<file path="config.mk">
export PLATFORM = asap7
export DESIGN_NAME = psum_accum
export DESIGN_NICKNAME = d
export VERILOG_FILES = /design/src/rtl/vgg_pkg.sv /design/src/rtl/requant.sv /design/src/rtl/psum_accum.sv
export SDC_FILE = /design/constraint.sdc
export NUM_CORES = 1
export LEC_CHECK = 0
export BUFFER_PORTS_ARGS = -buffer_cell BUFx4_ASAP7_75t_R
export CAP_MARGIN = 20
export CORE_MARGIN = 0.5
export CORE_UTILIZATION = 29
export CORNER = BC
export DETAILED_ROUTE_END_ITERATION = 10
export PLACE_DENSITY_LB_ADDON = 0.15
export SKIP_CTS_REPAIR_TIMING = 1
export SYNTH_ARGS = -nofsm -noshare
export SYNTH_HDL_FRONTEND = slang
export SYNTH_HIERARCHICAL = 1
export SYNTH_MINIMUM_KEEP_SIZE = 0
export SYNTH_SLANG_ARGS = --single-unit
</file>
<file path="constraint.sdc">
# times in ps, capacitances in fF
create_clock -name clk -period 870 [get_ports clk]
set_input_delay 0 -clock clk [delete_from_list [all_inputs] [get_ports clk]]
set_output_delay 0 -clock clk [all_outputs]
set_load 1 [all_outputs]
</file>
<file path="src/rtl/vgg_pkg.sv">
// rtl/vgg_pkg.sv - shared width defaults and FSM state encoding for the conv datapath
package vgg_pkg;

   localparam int SUM_W = 29;
   localparam int ACC_W = 40;
   localparam int CH_W  = 10;
   localparam int OUT_W = 8;

   typedef enum logic {
      ACCUM = 1'b0,
      HOLD  = 1'b1
   } state_t;

   // Half-LSB rounding constant for an arithmetic right shift by sh.
   function automatic logic [63:0] round_val(input logic [4:0] sh);
      round_val = (sh == 5'd0) ? 64'd0 : (64'd1 << (sh - 5'd1));
   endfunction

endpackage

</file>
<file path="src/rtl/requant.sv">
// rtl/requant.sv - round, arithmetic shift and saturate an accumulator to OUT_W (ReLU under PSUM_RELU_EN)
module requant #(
   parameter int ACC_W = vgg_pkg::ACC_W,
   parameter int OUT_W = vgg_pkg::OUT_W
) (
   input  logic signed [ACC_W-1:0] acc,
   input  logic [4:0]              shift,
   output logic signed [OUT_W-1:0] data,
   output logic                    sat
);
   import vgg_pkg::*;

   localparam logic signed [ACC_W:0] MAX_V = (ACC_W+1)'((2 ** (OUT_W - 1)) - 1);
   localparam logic signed [ACC_W:0] MIN_V = ~MAX_V;

   logic signed [ACC_W:0] rnd;
   logic signed [ACC_W:0] sum;
   logic signed [ACC_W:0] shd;

   // One guard bit so adding the round constant can never overflow.
   always_comb begin
      rnd  = (ACC_W+1)'(round_val(shift));
      sum  = (ACC_W+1)'(acc) + rnd;
      shd  = sum >>> shift;
      data = shd[OUT_W-1:0];
      sat  = 1'b0;
`ifdef PSUM_RELU_EN
      if (shd < 0) begin
         data = '0;
      end else if (shd > MAX_V) begin
         data = MAX_V[OUT_W-1:0];
         sat  = 1'b1;
      end
`else
      if (shd > MAX_V) begin
         data = MAX_V[OUT_W-1:0];
         sat  = 1'b1;
      end else if (shd < MIN_V) begin
         data = MIN_V[OUT_W-1:0];
         sat  = 1'b1;
      end
`endif
   end

endmodule

</file>
<file path="src/rtl/psum_accum.sv">
// rtl/psum_accum.sv - per-pixel channel accumulator with bias and requantization (PSUM_RELU_EN selects ReLU)
module psum_accum #(
   parameter int SUM_W = vgg_pkg::SUM_W,
   parameter int ACC_W = vgg_pkg::ACC_W,
   parameter int CH_W  = vgg_pkg::CH_W,
   parameter int OUT_W = vgg_pkg::OUT_W
) (
   input  logic                    clk,
   input  logic                    rst,
   input  logic [CH_W-1:0]         cfg_ch_num,
   input  logic signed [15:0]      cfg_bias,
   input  logic [4:0]              cfg_shift,
   input  logic                    in_valid,
   output logic                    in_ready,
   input  logic signed [SUM_W-1:0] in_sum,
   output logic                    out_valid,
   input  logic                    out_ready,
   output logic signed [OUT_W-1:0] out_data,
   output logic                    out_sat
);
   import vgg_pkg::*;

   state_t                  state, state_nxt;
   logic [CH_W-1:0]         cnt;
   logic [CH_W-1:0]         ch_lat;
   logic [CH_W-1:0]         n_eff;
   logic [4:0]              shift_lat;
   logic [4:0]              shift_eff;
   logic signed [ACC_W-1:0] acc;
   logic signed [ACC_W-1:0] acc_nxt;
   logic                    fire;
   logic                    last;
   logic signed [OUT_W-1:0] q_data;
   logic                    q_sat;

   assign fire = in_valid && in_ready;

   // First beat of a pixel uses live config; later beats use the latched copy.
   always_comb begin
      n_eff     = ch_lat;
      shift_eff = shift_lat;
      acc_nxt   = acc + ACC_W'(in_sum);
      if (cnt == '0) begin
         n_eff     = (cfg_ch_num == '0) ? CH_W'(1) : cfg_ch_num;
         shift_eff = cfg_shift;
         acc_nxt   = ACC_W'(cfg_bias) + ACC_W'(in_sum);
      end
      last = (cnt == n_eff - CH_W'(1));
   end

   requant #(.ACC_W(ACC_W), .OUT_W(OUT_W)) u_requant (
      .acc   (acc_nxt),
      .shift (shift_eff),
      .data  (q_data),
      .sat   (q_sat)
   );

   always_ff @(posedge clk) begin
      if (rst) begin
         state <= ACCUM;
      end else begin
         state <= state_nxt;
      end
   end

   always_comb begin
      state_nxt = state;
      case (state)
         ACCUM:   if (fire && last) state_nxt = HOLD;
         HOLD:    if (out_ready)    state_nxt = ACCUM;
         default: state_nxt = ACCUM;
      endcase
   end

   always_comb begin
      in_ready  = (state == ACCUM);
      out_valid = (state == HOLD);
   end

   always_ff @(posedge clk) begin
      if (rst) begin
         cnt       <= '0;
         acc       <= '0;
         ch_lat    <= CH_W'(1);
         shift_lat <= '0;
         out_data  <= '0;
         out_sat   <= 1'b0;
      end else if (fire) begin
         acc <= acc_nxt;
         if (cnt == '0) begin
            ch_lat    <= n_eff;
            shift_lat <= shift_eff;
         end
         if (last) begin
            cnt      <= '0;
            out_data <= q_data;
            out_sat  <= q_sat;
         end else begin
            cnt <= cnt + CH_W'(1);
         end
      end
   end

endmodule

</file>
# After elaboration in Yosys (flattened, before gate mapping)
# Cells that the tools add are included.
# totals
inputBits,64
reg_bits,75
out_inout_bits,11
# classes
bitwise_logic,1
muxes,13
n_addsub,6
n_shift,2
order_cmp,2
eq_ne,1
n_reduce_logical,7
# op_table
operator,n
40-bit by 41-bit adder with 41-bit output,1
41-bit by 8-bit > comparator with 1-bit output (second input constant),1
41-bit by 8-bit < comparator with 1-bit output (second input constant),1
41-bit 2-to-1 mux,1
1-bit by 5-bit left shift with 41-bit output (first input constant),1
41-bit by 5-bit >>> shifter with 41-bit output,1
40-bit by 29-bit adder with 40-bit output,1
40-bit 2-to-1 mux,1
16-bit by 29-bit adder with 30-bit output,1
10-bit 2-to-1 mux,3
10-bit logical NOT,2
8-bit 2-to-1 mux,2
10-bit by 1-bit adder with 10-bit output (second input constant),1
10-bit equality test,1
10-bit by 1-bit subtractor with 10-bit output (second input constant),1
5-bit logical NOT,1
5-bit 2-to-1 mux,1
5-bit by 1-bit subtractor with 5-bit output (second input constant),1
1-bit 2-to-1 mux,4
2-bit AND reduction,2
1-bit logical AND,2
1-bit one-hot mux with 2 select lines,1
1-bit NOT,1

# Longest topological paths before layout
# Gate-level depths: netlist (run 1).
# depth
ltp_word,10
ltp_mapped,37
ltp_nobuf,30

# Modules after synthesis
# Netlist (run 1), hierarchy kept.
# modules_own_cells
mod,area_per_inst_um2,seq_area_each_um2,cells_each,n_inst
requant,142.345,0.000,1341,1
psum_accum,138.845,21.870,1189,1

# Worst setup path after synthesis (run 1)
# No wires, ideal clock.
# synth_path
path_kind,reg2reg
start,register cnt[8]
end,register out_sat
path_buffers,8
setup_slack_ps,52.2
period_less_slack_ps,817.8
path_stages_with_launch,33
arrival_time_ps,807.7
t_required_ps,859.9
path_cell_list,DFFHQNx1 > AND4x1 > AND3x1 > BUFx3 > BUFx3 > BUFx2 > BUFx2 > BUFx2 > NOR2x1 > AO21x1 > BUFx6f > INVx1 > AND2x2 > BUFx2 > AND2x2 > FAx1 > INVx1 > MAJx2 > OA22x2 > AOI211x1 > OAI21x1 > AOI211x1 > OA21x2 > AO211x2 > OR4x1 > AO32x1 > AO221x1 > OR4x1 > OR5x1 > OA31x2 > BUFx6f > AO21x2 > OA211x2
# synth_via
elab_chain_len,10
# synth_rtl
element,line_no,text
from (decl),psum_accum.sv:24,logic [CH_W-1:0] cnt;
from (signal assigned),psum_accum.sv:99,cnt <= cnt + CH_W'(1);
10-bit logical NOT *,psum_accum.sv:43,if (cnt == '0) begin
5-bit 2-to-1 mux *,psum_accum.sv:43,
via shift_eff[0],psum_accum.sv:28,logic [4:0] shift_eff;
5-bit by 1-bit subtractor with 5-bit output,vgg_pkg.sv:16,round_val = (sh == 5'd0) ? 64'd0 : (64'd1 << (sh - 5'd1));
1-bit by 5-bit left shift with 41-bit output,vgg_pkg.sv:16,
41-bit 2-to-1 mux,vgg_pkg.sv:16,
40-bit by 41-bit adder with 41-bit output,requant.sv:23,sum = (ACC_W+1)'(acc) + rnd;
41-bit by 5-bit >>> shifter with 41-bit output *,requant.sv:24,shd = sum >>> shift;
41-bit by 8-bit < comparator with 1-bit output,requant.sv:38,end else if (shd < MIN_V) begin
1-bit 2-to-1 mux,requant.sv:38,
1-bit 2-to-1 mux *,requant.sv:35,if (shd > MAX_V) begin
via q_sat,psum_accum.sv:34,logic q_sat;
to (signal assigned),psum_accum.sv:97,out_sat <= q_sat;
to (decl),psum_accum.sv:19,output logic out_sat
# The timed path passes the listed nets; every way through them passes the cells marked *.
# A chain may end at the register's enable or synchronous reset.

# Worst setup path in the final report (run 1)
# layout_path
start,register acc[0]
end,register out_sat
# layout_via
elab_chain_len,7
# layout_rtl
element,line_no,text
from (decl),psum_accum.sv:29,logic signed [ACC_W-1:0] acc;
from (signal assigned),psum_accum.sv:89,acc <= acc_nxt;
40-bit by 29-bit adder with 40-bit output *,psum_accum.sv:42,acc_nxt = acc + ACC_W'(in_sum);
40-bit 2-to-1 mux *,psum_accum.sv:43,
via acc_nxt[20],psum_accum.sv:30,logic signed [ACC_W-1:0] acc_nxt;
40-bit by 41-bit adder with 41-bit output *,requant.sv:23,
41-bit by 5-bit >>> shifter with 41-bit output *,requant.sv:24,
41-bit by 8-bit < comparator with 1-bit output,requant.sv:38,
1-bit 2-to-1 mux,requant.sv:38,
1-bit 2-to-1 mux *,requant.sv:35,
via q_sat,psum_accum.sv:34,
# Marked as above.

==> results of run 1 <==
## routing by layer
| layer | vias to the layer above | track usage [%] | wire (um) |
|---|---|---|---|
| M5 | 0 | 1.62 | 159 |
| M2 | 14500 | 25.0 | 3840 |
| M6 | 0 | 0 | 0 |
| M3 | 1468 | 21.0 | 4500 |
| M1 | 9322 | - | - |
| M7 | - | 0 | 0 |
| M4 | 105 | 1.54 | 643 |
## layout by cell type (no fill, tap or decap), types with 5 or more instances in the layout
cell | Yosys | routed
AND2x2 | 193 | 193
AO21x1 | 193 | 188
NAND2x1 | 188 | 187
AND3x1 | 170 | 169
INVx1 | 151 | 150
XNOR2x2 | 142 | 142
OA211x2 | 131 | 131
OA21x2 | 126 | 126
OR3x1 | 118 | 118
AND4x1 | 92 | 92
OR4x1 | 77 | 77
DFFHQNx1 | 75 | 75
BUFx4 | 0 | 74
OAI21x1 | 71 | 71
NOR2x1 | 69 | 69
OR2x2 | 64 | 64
AOI21x1 | 53 | 53
BUFx2 | 172 | 47
AO32x1 | 36 | 36
XOR2x2 | 35 | 35
AO221x1 | 33 | 33
OA31x2 | 30 | 30
NAND3x1 | 29 | 29
AOI211x1 | 27 | 27
OR5x1 | 26 | 26
AO31x2 | 26 | 26
AO22x1 | 23 | 23
AND5x1 | 23 | 23
AO211x2 | 21 | 21
MAJx2 | 20 | 20
AOI22x1 | 20 | 20
BUFx3 | 13 | 20
OA22x2 | 11 | 11
AOI221x1 | 11 | 11
NOR3x1 | 11 | 11
OAI22x1 | 9 | 9
BUFx8 | 0 | 9
AO21x2 | 1 | 6
BUFx6f | 6 | 5
## final timing paths
| kind | from | end | slack, ps | depth (start not counted) |
|---|---|---|---|---|
| hold reg to reg | cnt[5] | cnt[5] | 53 | 2 |
| setup reg to reg | acc[0] | out_sat | 80 | 29 |
| setup / recovery | acc[0] | out_sat | 80 | 29 |
| hold / removal | rst | ch_lat[0] | 2 | 3 |
## cell type report
cell class	count	area (um2)	area share, %
multi-input cells	2105	237	81.6
flip-flops and latches	75	21.9	7.53
repair buffers	146	13.5	4.63
well taps	288	8.40	2.89
inverters	154	6.82	2.35
clock buffers	9	1.57	0.542
clock inverters	7	1.31	0.452
## cell families (layout without fill, tap and decap cells)
| family | Yosys count | count (layout) | synth area share, % |
|---|---|---|---|
| AOI/OAI and AO/OA | 834 | 834 | 37.0 |
| xor gates and xnor gates | 179 | 179 | 10.2 |
| adders and majority gates | 23 | 23 | 1.15 |
| buffers and inverters | 350 | 316 | 7.96 |
| DFF | 75 | 75 | 7.78 |
| and+or+nand+nor | 1069 | 1069 | 35.9 |
## per-stage QoR
step	setup WS (ps)	cells
after floorplan	52.2	2530
after global placement	90.8	2721
after CTS	86.9	2737
after global routing	61.8	2784
after detailed placement	87.9	2721
final	79.7	2784
## power by group
part           switching [W]  total, W  internal, W
combinational       0.000682   0.00123     0.000549
sequential         0.0000216  0.000170     0.000148
clock              0.0000727  0.000128    0.0000557
## flip-flops by register name, indices dropped and copies added (netlist names)
signal / flops
acc: 40
ch_lat: 10
cnt: 10
out_data: 8
shift_lat: 5
out_sat: 1
out_valid: 1
## tightest hold or removal path, stage by stage
cell    delay [ps]
BUFx2           10
BUFx4           22
AO21x1          20
==> results.py, run 1 <==
metrics = {
    "detailed_routing": {
        "antenna_left": 0,
        "vias": 25400,
        "post_drt_wl_per_cell_um": 3.28,
        "drt_iter0_drc": 625,
        "drc": 0,
        "drt-pass1-iter-count": 4,
        "vias_per_cell": 9.12,
        "routed_wl_um": 9140,
    },
    "yosys": {
        "ys_seq_elements": 75,
        "synth_fp_nets": 2597,
        "synth_cell_types": 54,
        "yosys_warnings": 33,
        "yosysSeqAreaShare_pct": 7.78,
        "yosysTopAreaCellShare_pct": 8.10,
        "synth_area_um2": 281,
        "yosys-top-cells-count": "AND2x2 (193), AO21x1 (193), NAND2x1 (188)",
        "yosys.area.top_type": "XNOR2x2",
        "synthArstFlopShare_pct": 0,
        "synth_cells": 2530,
        "yosys-top-cells-area": "XNOR2x2 (8.1%), DFFHQNx1 (7.8%), AND2x2 (6.0%), AO21x1 (6.0%), NAND2x1 (5.8%)",
        "synth_ff_type": "DFFHQNx1",
        "avgSynthCellArea_um2": 0.111,
    },
    "critical_path": {
        "slowest_stage": "DFFHQNx1",
        "worst-setup-path-type": "flip-flop to flip-flop",
        "crit_path_frequent_cell": "AO21x1",
        "cpLargestDelayFamily": "compound AO/OA/AOI/OAI gates",
        "cp_data_arrival_time_ps": 836,
        "path_buf_inv": 2,
        "crit_path_end_kind": "flip-flop",
        "worst_setup_path_start_kind": "flip-flop",
        "cp_max_fo": 14,
        "required_ps": 916,
        "cp_slowest_stage_delay_ps": 49,
    },
    "layout": {
        "fillers": 4624,
        "area_delta_synth_final_pct": 3.32,
        "drive_above_1_share_pct": 39.8,
        "final_cell_area_um2": 291,
        "antenna_cells": 0,
        "final_nets": 2558,
        "post-route-util_pct": 30.1,
    },
    "power_and_ir_drop": {
        "peakVddDrop_mv": 1.38,
        "p_leak_nw": 200,
        "power_density_nw_per_um2": 5270,
        "p_total_w": 0.00153,
    },
    "clock_network": {
        "cts-root-buf": "BUFx8",
        "clock_path_buffers": 2,
        "clk_pin_slew_ps": 20,
        "cts_buffers": 9,
        "cts.sinks": 75,
        "tritoncts": "built",
        "cts_max_level": 3,
        "clkLatencyLatePin_ps": 51,
    },
    "place": {
        "placed_area_um2": 284,
        "portBuffers": 74,
        "dp_hpwl_um": 7110,
        "gp_congestion": 0.616,
    },
    "global_route": {
        "grt_max_degree": 81,
        "grt_pass1_vias": 21600,
        "grt_pass1_wl_um": 13000,
        "grt_overflow_total": 0,
        "grt_use_total_pct": 10.2,
    },
    "timing": {
        "drv_slew": 0,
        "rsz0062_at_grt": "false",
        "setup-tns-final_ps": 0,
        "fin_crit_sh_pct": 90.8,
        "min_period_ps": 790,
        "final-setup-viol-count": 0,
        "worst_slew_pin_slew_ps": 226,
        "final.setup_skew_ps": 5.97,
        "fmax_mhz": 1270,
        "whs_ps": 1.56,
        "finalHoldViolCount": 0,
        "relSlewSlack_pct": 29.5,
    },
    "die": {
        "fp.dieArea_um2": 1030,
        "core.rowCount": 115,
        "die_w_um": 32.1,
        "core_um2": 964,
        "die_h_um": 32.1,
        "start_util_pct": 29.2,
        "ios": 75,
    },
    "run": {
        "max_cap_viol_count": 0,
    },
    "worst_hold_path": {
        "hp-class": "input port to flip-flop",
    },
    "run_status": {
        "outcome": "finished, final reports clean",
    },
}
Power figures use the tool's default switching activity.
==> run 2: changes to the inputs <==
==> constraint.sdc (replaced) <==
# times in ps, capacitances in fF
create_clock -name clk -period 740 [get_ports clk]
set_input_delay 0 -clock clk [delete_from_list [all_inputs] [get_ports clk]]
set_output_delay 0 -clock clk [all_outputs]
set_load 1 [all_outputs]
==> run 2 against run 1 <==
Compared with the run above: die area stayed put; critical path depth decreased by 3; total power up 19%; sequential power is 16% higher; clock power grew 14%; sequential cell count did not move; wire length grew 2.3%; largest cell class unchanged; highest routed layer unchanged.
==> results.py, run 2 (synthesis gave the netlist of run 1 again) <==
metrics = {
    "critical_path": {
        "worst-setup-path-type": "flip-flop to flip-flop",
        "cp_max_fo": 10,
        "cpLargestDelayFamily": "compound AO/OA/AOI/OAI gates",
        "path_buf_inv": 1,
        "cp_slowest_stage_delay_ps": 49,
        "slowest_stage": "DFFHQNx1",
        "required_ps": 786,
        "worst_setup_path_start_kind": "flip-flop",
        "crit_path_end_kind": "flip-flop",
        "cp_data_arrival_time_ps": 766,
    },
    "power_and_ir_drop": {
        "power_density_nw_per_um2": 6170,
        "p_leak_nw": 204,
        "peakVddDrop_mv": 1.40,
    },
    "detailed_routing": {
        "drt-pass1-iter-count": 4,
        "antenna_left": 0,
        "routed_wl_um": 9350,
        "drc": 0,
        "vias_per_cell": 9.01,
        "post_drt_wl_per_cell_um": 3.31,
        "vias": 25400,
        "drt_iter0_drc": 601,
    },
    "timing": {
        "relSlewSlack_pct": 35.2,
        "min_period_ps": 720,
        "worst_slew_pin_slew_ps": 207,
        "fmax_mhz": 1390,
        "drv_slew": 0,
        "finalHoldViolCount": 0,
        "final.setup_skew_ps": 5.85,
        "rsz0062_at_grt": "false",
        "setup-tns-final_ps": 0,
        "final-setup-viol-count": 0,
        "fin_crit_sh_pct": 97.3,
    },
    "global_route": {
        "grt_use_total_pct": 10.5,
        "grt_overflow_total": 0,
        "grt_max_degree": 67,
        "grt_pass1_vias": 21700,
        "grt_pass1_wl_um": 13300,
    },
    "layout": {
        "largest_reg_flops": 40,
        "antenna_cells": 0,
        "multiInputGateArea_um2": 237,
        "final_nets": 2596,
        "largest_register": "acc",
        "largestRegisters": "acc x40, ch_lat x10, cnt x10",
        "post-route-util_pct": 30.5,
        "finalNonFillerCells": 2822,
        "fillers": 4556,
        "layout_common_cells": "AND2x2 (190), AO21x1 (188), NAND2x1 (187), AND3x1 (168), INVx1 (150)",
        "drive_above_1_share_pct": 40.8,
        "final_common_cell": "AND2x2",
        "area_delta_synth_final_pct": 4.65,
        "seqCellArea_um2": 21.9,
    },
    "die": {
        "ios": 75,
        "die_w_um": 32.1,
        "core.rowCount": 115,
        "fp.dieArea_um2": 1030,
        "start_util_pct": 29.2,
        "die_h_um": 32.1,
        "core_um2": 964,
    },
    "place": {
        "dp_hpwl_um": 7380,
        "gp_congestion": 0.610,
        "post-place-cells": 2759,
        "portBuffers": 74,
    },
    "clock_network": {
        "clock_path_buffers": 2,
        "clkLatencyLatePin_ps": 50,
        "clk_pin_slew_ps": 18,
        "cts_buffers": 9,
        "cts_max_level": 3,
        "cts-root-buf": "BUFx8",
        "tritoncts": "built",
        "cts.sinks": 75,
    },
    "run": {
        "max_cap_viol_count": 0,
    },
    "run_status": {
        "outcome": "finished, final reports clean",
    },
    "worst_hold_path": {
        "hp-class": "input port to flip-flop",
    },
}
## run 2: cell types whose count changed in the layout (fill, tap and decap cells not counted), sizes merged
| cell | change |
|---|---|
| CKINVDC | -1 |
| INV | +1 |
| BUF | +38 |
## run 2: worst min-delay path, stage by stage
cell     delay (ps)
BUFx2            10
BUFx4            18
BUFx2            13
OA211x2          21
## run 2: per-layer routing
metal	share of wire [%]	track usage (%)	vias up	wire, um
M1	-	-	9400	-
M2	42	25.6	14400	3900
M3	48	21.0	1516	4510
M4	7.3	1.75	150	680
M5	2.8	2.29	0	263
M6	0	0	0	0
M7	0	0	-	0
## run 2: power breakdown
part | total (W) | internal, W | switching [W]
combinational | 0.00147 | 0.000663 | 0.000811
sequential | 0.000197 | 0.000174 | 0.0000228
clock | 0.000146 | 0.0000640 | 0.0000822
## run 2: final cells by class
cell class                      count  area share [%]
Clock buffer                        9           0.535
Clock inverter                      7           0.352
Inverter                          154            2.34
Multi-Input combinational cell   2105            80.7
Sequential cell                    75            7.44
Tap cell                          288            2.85
Timing Repair Buffer              184            5.80
## run 2: worst paths after layout
check / startpoint / end / slack [ps] / cells after the start
worst min register to register: cnt[5] / cnt[5] / 52 / 2
worst max register to register: acc[0] / out_sat / 20 / 26
worst min-delay path: cfg_ch_num[9] / ch_lat[9] / 3 / 4
worst max-delay path: acc[0] / out_sat / 20 / 26
## run 2: through the flow
step	hold WS [ps]	area (um2)	worst slack, ps	total power, W
2_1_floorplan	9.10	283	3.93	0.00148
3_3_place_gp	26.4	288	22.6	0.00166
3_5_place_dp	26.4	288	22.1	0.00166
4_1_cts	-30.1	291	20.5	0.00180
5_1_grt	0.397	294	2.38	0.00188
6_report	2.76	294	20.1	0.00182
==> run 3: changes to the inputs <==
--- a/config.mk
+++ b/config.mk
@@ -11,7 +11,7 @@
 export CORE_UTILIZATION = 29
 export CORNER = BC
 export DETAILED_ROUTE_END_ITERATION = 10
-export PLACE_DENSITY_LB_ADDON = 0.15
+export PLACE_DENSITY = 0.51
 export SKIP_CTS_REPAIR_TIMING = 1
 export SYNTH_ARGS = -nofsm -noshare
 export SYNTH_HDL_FRONTEND = slang
==> run 3 against run 2 <==
Compared with the run above: clock skew down 1.4 ps; non-clock buffer count is 7 lower; clock-buffer cell count rose by 1; sequential cell count unchanged; largest power group unchanged; hold slack worse by 1.1 ps; total power down 0.41%; combinational power about the same; clock power increased by 5%; register-to-register slack got worse by 5 ps; critical path depth down 4; sequential share of layout area hardly changed; global-route usage down 0.72 points.
==> results.py, run 3 (synthesis gave the netlist of run 1 again) <==
metrics = {
    "run_status": {
        "outcome": "finished, final reports clean",
    },
    "die": {
        "core_um2": 964,
        "core.rowCount": 115,
        "die_h_um": 32.1,
        "start_util_pct": 29.2,
        "die_w_um": 32.1,
        "fp.dieArea_um2": 1030,
        "ios": 75,
    },
    "critical_path": {
        "worst-setup-path-type": "flip-flop to flip-flop",
        "cp_max_fo": 31,
        "required_ps": 785,
        "worst_setup_path_start_kind": "flip-flop",
        "cp_data_arrival_time_ps": 770,
        "crit_path_end_kind": "flip-flop",
        "reg2reg_setup_slack_ps": 15,
    },
    "clock_network": {
        "tritoncts": "built",
        "cts.sinks": 75,
        "clock_path_buffers": 2,
        "clkLatencyLatePin_ps": 49,
        "clk_pin_slew_ps": 19,
        "cts_buffers": 9,
        "cts_max_level": 3,
        "cts-root-buf": "BUFx8",
    },
    "power_and_ir_drop": {
        "peakVddDrop_mv": 1.31,
        "p_leak_nw": 203,
        "power_density_nw_per_um2": 6160,
    },
    "detailed_routing": {
        "drt-pass1-iter-count": 6,
        "routed_wl_um": 8680,
        "antenna_left": 0,
        "vias_per_cell": 8.97,
        "post_drt_wl_per_cell_um": 3.08,
        "vias": 25200,
        "drc": 0,
        "drt_iter0_drc": 591,
    },
    "layout": {
        "drive_above_1_share_pct": 40.7,
        "largestRegisters": "acc x40, ch_lat x10, cnt x10",
        "area_delta_synth_final_pct": 4.50,
        "largest_reg_flops": 40,
        "final_common_cell": "AND2x2",
        "antenna_cells": 0,
        "layout_common_cells": "AND2x2 (190), AO21x1 (188), NAND2x1 (186), AND3x1 (168), INVx1 (150)",
        "largest_register": "acc",
        "post-route-util_pct": 30.5,
        "seqCellArea_um2": 21.9,
        "multiInputGateArea_um2": 237,
        "fillers": 4509,
        "final_nets": 2589,
    },
    "global_route": {
        "grt_use_total_pct": 9.73,
        "grt_overflow_total": 0,
        "use_m3_pct": 20.1,
        "busiest_layer": "M2",
        "use_m2_pct": 23.6,
        "grt_pass1_vias": 21600,
        "grt_pass1_wl_um": 12600,
        "grt_max_degree": 81,
        "grt.m4_usage_pct": 1.87,
    },
    "place": {
        "gp_congestion": 0.600,
        "dp_hpwl_um": 6800,
        "pre_cts_ws_ps": 26.5,
        "portBuffers": 74,
    },
    "timing": {
        "final-setup-viol-count": 0,
        "worst_slew_pin_slew_ps": 188,
        "final.setup_skew_ps": 4.41,
        "relSlewSlack_pct": 41.2,
        "fmax_mhz": 1380,
        "finalHoldViolCount": 0,
        "min_period_ps": 725,
        "setup-tns-final_ps": 0,
        "fin_crit_sh_pct": 98.0,
        "drv_slew": 0,
        "layout_setup_ws_ps": 14.9,
        "rsz0062_at_grt": "false",
    },
    "worst_hold_path": {
        "hp-class": "input port to flip-flop",
    },
    "run": {
        "max_cap_viol_count": 0,
    },
}
## run 3: changes by cell type in the layout (fill, tap and decap cells not counted), moves of 2 or more
| cell | previous run | this run |
|---|---|---|
| BUFx2 | 47 | 54 |
| BUFx3 | 53 | 40 |
| INVx6 | 3 | 0 |
| INVx8 | 2 | 0 |
| INVx5 | 1 | 3 |
## run 3: layout make-up
| type | count | area share (%) |
|---|---|---|
| clock inverter | 5 | 0.313 |
| sequential | 75 | 7.44 |
| tap | 288 | 2.86 |
| multi-input combinational | 2105 | 80.8 |
| timing repair buffer | 177 | 5.55 |
| clock buffer | 10 | 0.685 |
| inverter | 154 | 2.35 |
## run 3: metrics by stage
step / cell area (um2) / cells / hold slack, ps / power [W]
2_1_floorplan: 283 / 2530 / 9.10 / 0.00148
6_report: 294 / 2814 / 1.66 / 0.00181
5_1_grt: 294 / 2814 / 0.167 / 0.00187
4_1_cts: 290 / 2760 / -34.5 / 0.00179
3_3_place_gp: 287 / 2745 / 25.7 / 0.00163
3_5_place_dp: 287 / 2745 / 25.8 / 0.00164
## run 3: worst max-delay path, stage by stage (launching register included)
cell	delay, ps
DFFHQNx1	53
AND4x2	38
AND3x2	43
NOR2x1	12
AO21x2	26
BUFx6f	21
NOR2x2	43
AND3x1	34
AND3x1	20
OA22x2	22
AOI211x1	37
OAI21x1	27
AOI211x1	48
OA21x2	32
AO211x2	20
OR4x1	31
AO32x1	22
AO221x1	24
OR4x1	26
OR5x1	30
OA31x2	30
AO21x2	22
OA211x2	21
## run 3: path summary, 6_finish.rpt
| check | endpoint | startpoint | cells past startpoint |
|---|---|---|---|
| max | out_sat | cnt[8] | 22 |
| min | cnt[1] | in_valid | 5 |
| max reg2reg | out_sat | cnt[8] | 22 |
| min reg2reg | cnt[7] | cnt[7] | 2 |
## run 3: power by group
part | total [W] | internal [W] | switching (W)
Clock | 0.000153 | 0.0000782 | 0.0000745
Sequential | 0.000197 | 0.000175 | 0.0000229
Combinational | 0.00146 | 0.000656 | 0.000803
## run 3: layer usage
metal | part of all wire, % | wire length (um) | vias up
M1 | - | - | 9384
M2 | 40 | 3500 | 14100
M3 | 49 | 4300 | 1649
M4 | 8.7 | 753 | 105
M5 | 1.5 | 128 | 2
M6 | 0.023 | 2 | 0
M7 | 0 | 0 | -
